--- config.mk ---
export PLATFORM = ihp-sg13g2
export DESIGN_NAME = rob_param_flat
export DESIGN_NICKNAME = d
export VERILOG_FILES = /design/src/rtl/rob_param_if.sv /design/src/rtl/rob_param.sv /design/src/flat_wrapper.sv
export SDC_FILE = /design/constraint.sdc
export NUM_CORES = 2
export LEC_CHECK = 0
export ABC_AREA = 1
export BUFFER_PORTS_ARGS = -buffer_cell sg13g2_buf_2
export CAP_MARGIN = 0
export CORE_ASPECT_RATIO = 1.4
export CORE_MARGIN = 22
export CORE_UTILIZATION = 50
export CTS_CLUSTER_SIZE = 5
export DETAILED_ROUTE_END_ITERATION = 7
export GPL_ROUTABILITY_DRIVEN = 0
export GPL_TIMING_DRIVEN = 0
export MAX_ROUTING_LAYER = Metal4
export PLACE_DENSITY = 0.7
export SLEW_MARGIN = 25
export SYNTH_ARGS = -nofsm -noshare
export SYNTH_HDL_FRONTEND = slang
export SYNTH_SLANG_ARGS = --single-unit
--- constraint.sdc ---
create_clock -name clk -period 3.7 [get_ports clk]
set_input_delay 1.11 -clock clk [delete_from_list [all_inputs] [get_ports clk]]
set_output_delay 1.11 -clock clk [all_outputs]
set_load 0.01 [all_outputs]
--- src/rtl/rob_param_if.sv ---
// Bundles the allocate, writeback, commit and flush signals of rob_param.
// The slave modport is the ROB side and the master modport is the producer/consumer side.
// Ports:
//   alloc_*   : allocation request, entry fields, and the returned entry id.
//   wb_*      : NUM_WB writeback ports, packed so that port k occupies slice k.
//   commit_*  : registered retire information, valid for one cycle.
//   flush*    : one-cycle mispredict pulse and its redirect target.
//   count/empty : ROB occupancy.
interface rob_param_if #(
    parameter int unsigned IDX_W  = 4,
    parameter int unsigned DATA_W = 32,
    parameter int unsigned NUM_WB = 2
);
    logic                     alloc_valid;
    logic                     alloc_ready;
    logic [31:0]              alloc_pc;
    logic [31:0]              alloc_pred_pc;
    logic                     alloc_is_br;
    logic                     alloc_is_store;
    logic [4:0]               alloc_rd;
    logic [IDX_W-1:0]         alloc_id;

    logic [NUM_WB-1:0]        wb_valid;
    logic [NUM_WB*IDX_W-1:0]  wb_id;
    logic [NUM_WB*DATA_W-1:0] wb_value;
    logic [NUM_WB*32-1:0]     wb_target;

    logic                     commit_valid;
    logic [IDX_W-1:0]         commit_id;
    logic [4:0]               commit_rd;
    logic [DATA_W-1:0]        commit_value;
    logic                     commit_is_store;

    logic                     flush;
    logic [31:0]              flush_pc;

    logic [IDX_W:0]           count;
    logic                     empty;

    modport master (
        output alloc_valid, alloc_pc, alloc_pred_pc, alloc_is_br, alloc_is_store, alloc_rd,
        input  alloc_ready, alloc_id,
        output wb_valid, wb_id, wb_value, wb_target,
        input  commit_valid, commit_id, commit_rd, commit_value, commit_is_store,
        input  flush, flush_pc, count, empty
    );

    modport slave (
        input  alloc_valid, alloc_pc, alloc_pred_pc, alloc_is_br, alloc_is_store, alloc_rd,
        output alloc_ready, alloc_id,
        input  wb_valid, wb_id, wb_value, wb_target,
        output commit_valid, commit_id, commit_rd, commit_value, commit_is_store,
        output flush, flush_pc, count, empty
    );
endinterface

--- src/rtl/rob_param.sv ---
// Parameterised reorder buffer: circular queue of DEPTH entries, NUM_WB writeback
// ports, in-order single retire per cycle, branch mispredict flush on retire.
// Ports:
//   clk  : clock
//   rst  : synchronous active-high reset (dominates rdy)
//   rdy  : global enable; low holds all state and drops the commit/flush pulses
//   bus  : rob_param_if.slave (allocate, writeback, commit, flush, occupancy)
// Configuration macro ROB_WB_BYPASS_EN: when defined, a head entry receiving a
// writeback retires on that same edge using the writeback value/target; when
// undefined the head retires no earlier than the edge after its ready bit is set.
module rob_param #(
    parameter int unsigned DEPTH  = 16,
    parameter int unsigned IDX_W  = 4,
    parameter int unsigned DATA_W = 32,
    parameter int unsigned NUM_WB = 2
) (
    input  logic       clk,
    input  logic       rst,
    input  logic       rdy,
    rob_param_if.slave bus
);
    localparam int unsigned CNT_W = IDX_W + 1;

    // entry storage
    logic [31:0]       pred_q   [DEPTH];
    logic [31:0]       target_q [DEPTH];
    logic [DATA_W-1:0] value_q  [DEPTH];
    logic [4:0]        rd_q     [DEPTH];
    logic [DEPTH-1:0]  is_br_q;
    logic [DEPTH-1:0]  is_store_q;
    logic [DEPTH-1:0]  ready_q;

    logic [IDX_W-1:0]  head_q;
    logic [IDX_W-1:0]  tail_q;
    logic [CNT_W-1:0]  count_q;

    logic              commit_valid_q;
    logic [IDX_W-1:0]  commit_id_q;
    logic [4:0]        commit_rd_q;
    logic [DATA_W-1:0] commit_value_q;
    logic              commit_is_store_q;
    logic              flush_q;
    logic [31:0]       flush_pc_q;

    logic [IDX_W-1:0]  wb_idx [NUM_WB];
    logic [DATA_W-1:0] wb_val [NUM_WB];
    logic [31:0]       wb_tgt [NUM_WB];
    logic [NUM_WB-1:0] wb_hit;

    logic              head_wb;
    logic [DATA_W-1:0] head_value;
    logic [31:0]       head_target;
    logic              commit_fire;
    logic              mispredict;
    logic              alloc_fire;

    // unpack the writeback port slices
    always_comb begin
        for (int k = 0; k < NUM_WB; k++) begin
            wb_idx[k] = bus.wb_id[k*IDX_W +: IDX_W];
            wb_val[k] = bus.wb_value[k*DATA_W +: DATA_W];
            wb_tgt[k] = bus.wb_target[k*32 +: 32];
        end
    end

    // head result: stored value, optionally overridden by a same-cycle writeback
    always_comb begin
        head_wb     = 1'b0;
        head_value  = value_q[head_q];
        head_target = target_q[head_q];
`ifdef ROB_WB_BYPASS_EN
        for (int k = 0; k < NUM_WB; k++) begin
            if (bus.wb_valid[k] && (wb_idx[k] == head_q)) begin
                head_wb     = 1'b1;
                head_value  = wb_val[k];
                head_target = wb_tgt[k];
            end
        end
`endif
    end

    // retire, mispredict and allocate decisions for this edge
    always_comb begin
        commit_fire = rdy && (count_q != '0) && (ready_q[head_q] || head_wb);
        mispredict  = commit_fire && is_br_q[head_q] && (head_target != pred_q[head_q]);
        alloc_fire  = rdy && bus.alloc_valid && (count_q != CNT_W'(DEPTH)) && !mispredict;
    end

    // a writeback only lands on an entry inside [head, head+count)
    always_comb begin
        for (int k = 0; k < NUM_WB; k++) begin
            wb_hit[k] = rdy && !mispredict && bus.wb_valid[k]
                        && (CNT_W'(IDX_W'(wb_idx[k] - head_q)) < count_q);
        end
    end

    // pointers, occupancy, ready bits and registered outputs
    always_ff @(posedge clk) begin
        if (rst) begin
            head_q            <= '0;
            tail_q            <= '0;
            count_q           <= '0;
            ready_q           <= '0;
            commit_valid_q    <= 1'b0;
            commit_id_q       <= '0;
            commit_rd_q       <= '0;
            commit_value_q    <= '0;
            commit_is_store_q <= 1'b0;
            flush_q           <= 1'b0;
            flush_pc_q        <= '0;
        end else if (!rdy) begin
            commit_valid_q <= 1'b0;
            flush_q        <= 1'b0;
        end else begin
            commit_valid_q <= commit_fire;
            flush_q        <= mispredict;
            if (commit_fire) begin
                commit_id_q       <= head_q;
                commit_rd_q       <= rd_q[head_q];
                commit_value_q    <= head_value;
                commit_is_store_q <= is_store_q[head_q];
            end
            if (mispredict) begin
                flush_pc_q <= head_target;
                head_q     <= '0;
                tail_q     <= '0;
                count_q    <= '0;
                ready_q    <= '0;
            end else begin
                // later ports overwrite earlier ones on an id collision
                for (int k = 0; k < NUM_WB; k++) begin
                    if (wb_hit[k]) begin
                        ready_q[wb_idx[k]] <= 1'b1;
                    end
                end
                if (alloc_fire) begin
                    ready_q[tail_q] <= 1'b0;
                    tail_q          <= tail_q + IDX_W'(1);
                end
                if (commit_fire) begin
                    head_q <= head_q + IDX_W'(1);
                end
                case ({alloc_fire, commit_fire})
                    2'b10:   count_q <= count_q + CNT_W'(1);
                    2'b01:   count_q <= count_q - CNT_W'(1);
                    default: ;
                endcase
            end
        end
    end

    // entry payload; contents of free slots are don't-care so no reset
    always_ff @(posedge clk) begin
        if (alloc_fire) begin
            pred_q[tail_q]     <= bus.alloc_pred_pc;
            rd_q[tail_q]       <= bus.alloc_rd;
            is_br_q[tail_q]    <= bus.alloc_is_br;
            is_store_q[tail_q] <= bus.alloc_is_store;
        end
        for (int k = 0; k < NUM_WB; k++) begin
            if (wb_hit[k]) begin
                value_q[wb_idx[k]]  <= wb_val[k];
                target_q[wb_idx[k]] <= wb_tgt[k];
            end
        end
    end

    assign bus.alloc_ready     = (count_q != CNT_W'(DEPTH));
    assign bus.alloc_id        = tail_q;
    assign bus.count           = count_q;
    assign bus.empty           = (count_q == '0);
    assign bus.commit_valid    = commit_valid_q;
    assign bus.commit_id       = commit_id_q;
    assign bus.commit_rd       = commit_rd_q;
    assign bus.commit_value    = commit_value_q;
    assign bus.commit_is_store = commit_is_store_q;
    assign bus.flush           = flush_q;
    assign bus.flush_pc        = flush_pc_q;
endmodule

--- src/flat_wrapper.sv ---
// flat-port wrapper written by rule: the top's interface ports become plain ports
module rob_param_flat 
#(
    parameter int unsigned DEPTH  = 16,
    parameter int unsigned IDX_W  = 4,
    parameter int unsigned DATA_W = 32,
    parameter int unsigned NUM_WB = 2
)
  (clk, rst, rdy, bus_alloc_valid, bus_alloc_pc, bus_alloc_pred_pc, bus_alloc_is_br, bus_alloc_is_store, bus_alloc_rd, bus_alloc_ready, bus_alloc_id, bus_wb_valid, bus_wb_id, bus_wb_value, bus_wb_target, bus_commit_valid, bus_commit_id, bus_commit_rd, bus_commit_value, bus_commit_is_store, bus_flush, bus_flush_pc, bus_count, bus_empty);
  rob_param_if #(.IDX_W(IDX_W), .DATA_W(DATA_W), .NUM_WB(NUM_WB)) bus_i ();
  input  logic clk;
  input  logic rst;
  input  logic rdy;
  input wire logic [$bits(bus_i.alloc_valid)-1:0] bus_alloc_valid;
  input wire logic [$bits(bus_i.alloc_pc)-1:0] bus_alloc_pc;
  input wire logic [$bits(bus_i.alloc_pred_pc)-1:0] bus_alloc_pred_pc;
  input wire logic [$bits(bus_i.alloc_is_br)-1:0] bus_alloc_is_br;
  input wire logic [$bits(bus_i.alloc_is_store)-1:0] bus_alloc_is_store;
  input wire logic [$bits(bus_i.alloc_rd)-1:0] bus_alloc_rd;
  output wire logic [$bits(bus_i.alloc_ready)-1:0] bus_alloc_ready;
  output wire logic [$bits(bus_i.alloc_id)-1:0] bus_alloc_id;
  input wire logic [$bits(bus_i.wb_valid)-1:0] bus_wb_valid;
  input wire logic [$bits(bus_i.wb_id)-1:0] bus_wb_id;
  input wire logic [$bits(bus_i.wb_value)-1:0] bus_wb_value;
  input wire logic [$bits(bus_i.wb_target)-1:0] bus_wb_target;
  output wire logic [$bits(bus_i.commit_valid)-1:0] bus_commit_valid;
  output wire logic [$bits(bus_i.commit_id)-1:0] bus_commit_id;
  output wire logic [$bits(bus_i.commit_rd)-1:0] bus_commit_rd;
  output wire logic [$bits(bus_i.commit_value)-1:0] bus_commit_value;
  output wire logic [$bits(bus_i.commit_is_store)-1:0] bus_commit_is_store;
  output wire logic [$bits(bus_i.flush)-1:0] bus_flush;
  output wire logic [$bits(bus_i.flush_pc)-1:0] bus_flush_pc;
  output wire logic [$bits(bus_i.count)-1:0] bus_count;
  output wire logic [$bits(bus_i.empty)-1:0] bus_empty;
  assign bus_i.alloc_valid = bus_alloc_valid;
  assign bus_i.alloc_pc = bus_alloc_pc;
  assign bus_i.alloc_pred_pc = bus_alloc_pred_pc;
  assign bus_i.alloc_is_br = bus_alloc_is_br;
  assign bus_i.alloc_is_store = bus_alloc_is_store;
  assign bus_i.alloc_rd = bus_alloc_rd;
  assign bus_alloc_ready = bus_i.alloc_ready;
  assign bus_alloc_id = bus_i.alloc_id;
  assign bus_i.wb_valid = bus_wb_valid;
  assign bus_i.wb_id = bus_wb_id;
  assign bus_i.wb_value = bus_wb_value;
  assign bus_i.wb_target = bus_wb_target;
  assign bus_commit_valid = bus_i.commit_valid;
  assign bus_commit_id = bus_i.commit_id;
  assign bus_commit_rd = bus_i.commit_rd;
  assign bus_commit_value = bus_i.commit_value;
  assign bus_commit_is_store = bus_i.commit_is_store;
  assign bus_flush = bus_i.flush;
  assign bus_flush_pc = bus_i.flush_pc;
  assign bus_count = bus_i.count;
  assign bus_empty = bus_i.empty;
  rob_param #(.DEPTH(DEPTH), .IDX_W(IDX_W), .DATA_W(DATA_W), .NUM_WB(NUM_WB)) u_core (.clk(clk), .rst(rst), .rdy(rdy), .bus(bus_i));
endmodule
==> results.ini <==
[synthesis]
synth-simple-area-share_pct = 17.9
synth_area_leaders = dfrbpq_1 (47%), o21ai_1 (14%), nand2_1 (9.4%), buf_8 (4.5%), nand3_1 (4.4%)
ys_seq_elements = 1757
avgSynthCellArea_sq_um = 15.0
synth_comb_area_leader = compound AO/OA/AOI/OAI gates
synth-xor-area-share_pct = 0.0950
synth_largest_area_cell = dfrbpq_1
synth_compound_area_share_pct = 20.0
netlist_area_sq_mm = 0.183
synth.mux.area_fraction_pct = 0.0792
seq_area_frac_synth_pct = 47.0
yosysUniqueCellTypes = 37
synth_top_cell_area_share_pct = 47.0
synth_cells = 12256
ys_warn_count = 1

[grt]
gr-total-overflow = 0
grt_max_degree = 9
antenna_found_initial = 27
grt_first_pass_wirelength_mm = 1220
grt_pass1_vias = 104005
gr-usage-all-layers_pct = 38.7

[floorplanning]
die_h_um = 760
die_w_um = 556
dieArea_sq_mm = 0.423
start_util_pct = 50.2
num_tap_cells = 0
rows = 189
num_io_pins = 300
design.core.area_sq_mm = 0.366

[drt]
final_antenna_net_count = 0
routed-wl-metal3_mm = 388
dr.pass1.iters = 8
drcViolationCount = 549
via_per_inst = 7.92
route.metal4.wl_mm = 278
wire_per_inst_um = 61.5
vias = 127798
drtIter0Drc = 25613
wl_mm = 992
wl_metal2_mm = 325

[timing]
rsz0062_at_grt = true
worst_slew_pin_slew_ps = 997
post-route-min-period_ps = 4750
max_slew_margin_pct = 60.2
finalCritPeriodShare_pct = 128
hold_viol = 0
drv_fanout = 3
slew_violations = 0
fin_ws_ps = -1050
setup_viol = 1736
tns_ps = -1209190
fin_skew_ps = 57.5
max_freq_ghz = 0.210

[min_path]
min_path_cells = 2
hold_path.class = register to register

[power_and_ir_drop]
total_leakage_power_uw = 9.75
p_per_area_mw_per_mm2 = 243
p_int_uw = 48000
p_sw_share_pct = 20.5
pwr-share-seq_pct = 48.6
combPwrFrac_pct = 8.4
clock_power_share_pct = 43.0
ir_worst_vdd_mv = 9.52
switchingPower_uw = 12400

[cells_and_area]
finish.instance_area_sq_mm = 0.248
syn2layout_area_growth_pct = 35.3
fin_util_pct = 67.9
fillers = 16553
drive_above_1_share_pct = 16.4
nets = 16277

[outcome]
outcome = finished with violations
violations = design-rule violations, max-fanout violations, negative setup slack

[clock_tree]
cts_buffer_depth = 4
clk_pin_slew_ps = 30
htreeDepth = 6
cts_hold_buffers = 0
cts.sink_count = 1757
cts_tree = done
numCtsBuffers = 425
clock_tree.root_cell = buf_16
clk_latency_ps = 550

[place]
dpl_cell_area_sq_mm = 0.205
dp_hpwl_mm = 733
place_ws_ps = -3690
io_buffers = 130

[worst_setup_path]
crit_arrival_ps = 5090
reg2reg_depth = 30
required_ps = 4040
worstSetupPathType = register to register
cp_max_fo = 8
r2r_slack_ps = -1050
cpMostUsedCell = nand2_2
critPathSlowestCell = buf_1
end_kind = register
crit_path_max_incr_delay_ps = 460
critPathLaunchType = register

[job]
drv_cap = 0

## metrics by stage
stage	hold slack (ps)	instances	power, uW
2_1_floorplan	265	14012	31900
3_3_place_gp	274	14142	33300
3_5_place_dp	277	15217	33600
4_1_cts	285	15931	58800
5_1_grt	291	16126	60800
6_report	286	16129	60300
## Yosys cell counts (all sizes together)
cell       n
mux2       8
nand2   2414
dfrbpq  1757
nor2     281
a21o       3
o21ai   2824
nand3b   103
inv     1288
buf     1266
and2      14
tiehi      1
a21oi    410
nand3    882
nor3      43
or2        1
nor2b     73
a22oi    560
nor4       1
and3       5
xor2       2
nand2b   230
a221oi    76
xnor2     10
nand4      4
## worst paths after layout
| kind | start | to |
|---|---|---|
| max | register | u_core.target_q[4][0] |
| min | u_core.pred_q[5][28] | u_core.pred_q[5][28] |
| max reg2reg | register | u_core.target_q[4][0] |
| min reg2reg | u_core.pred_q[5][28] | u_core.pred_q[5][28] |
## worst max-delay path: cells and delay by family (launching register included)
family	cells	cell delay [ps]
simple gates	16	2280
buf+inv	13	1650
compound gates	1	240
flops	1	190
## metal layers
layer | vias to the layer above | GRT usage [%] | part of all wire, %
Metal5 | - | - | 0
Metal1 | 48077 | - | -
Metal2 | 59629 | 59.0 | 33
Metal4 | 0 | 16.6 | 28
Metal3 | 20092 | 40.1 | 39
## registers in the layout (all words and copies together) (netlist names), 4 cells and up, named ones only
| name | cells |
|---|---|
| u_core.head_q | 4 |
| u_core.ready_q | 16 |
| u_core.value_q | 512 |
| u_core.pred_q | 512 |
| u_core.bus.commit_value | 32 |
| u_core.bus.commit_rd | 5 |
| u_core.bus.commit_id | 4 |
| u_core.bus.count | 5 |
| u_core.is_store_q | 16 |
| u_core.rd_q | 80 |
| u_core.bus.alloc_id | 4 |
| u_core.is_br_q | 16 |
| u_core.target_q | 512 |
| u_core.bus.flush_pc | 32 |
## final cells by class
cell class	count	area, sq um	area share (%)
clock buffers	458	20800	8.36
flip-flops and latches	1757	86100	34.7
plain buffers	1239	24100	9.72
diodes	34	185	0.0746
inverters	1288	7380	2.97
repair buffers	1652	26800	10.8
multi-input cells	7944	70000	28.2
tie cells	1757	12800	5.14
## placed cells by master, fill, tap and decap left out, types with 2 or more instances in the layout
cell type,instances
a21o_1,3
a21oi_1,398
a21oi_2,12
a221oi_1,76
a22oi_1,560
and2_1,14
and3_1,5
antennanp,34
buf_1,967
buf_16,924
buf_2,520
buf_4,451
buf_8,487
dfrbpq_1,1756
inv_1,1250
inv_16,5
inv_2,13
inv_4,8
inv_8,12
mux2_1,8
nand2_1,2306
nand2_2,108
nand2b_1,225
nand2b_2,5
nand3_1,882
nand3b_1,103
nand4_1,4
nor2_1,216
nor2_2,65
nor2b_1,66
nor2b_2,7
nor3_1,26
nor3_2,17
o21ai_1,2824
tiehi,1757
xnor2_1,10
xor2_1,2
## cells by family (layout without fill, tap and decap cells)
group	Yosys count	in the layout
buffers and inverters	2554	4637
multiplexers	8	8
AO/OA/AOI/OAI	3873	3873
XOR/XNOR	12	12
AND/OR/NAND/NOR	4051	4051
other	1	1791
flip-flops	1757	1757
## power groups by stage
stage,combinational (uW),clock (uW),sequential (uW)
after floorplan,2850,0,29000
after global placement,4060,0,29300
after detailed placement,4240,0,29300
after CTS,4430,25200,29200
after global routing,5280,26100,29400
final,5070,26000,29300
## what timing repair did
item                                    in CTS  in global routing
cloned                                       0                  0
endpoints found under the setup margin    1744               1740
gates resized for setup                   1462                723
setup buffers                              265                184
pin swaps                                  126                155
Power figures use the tool's default switching activity.
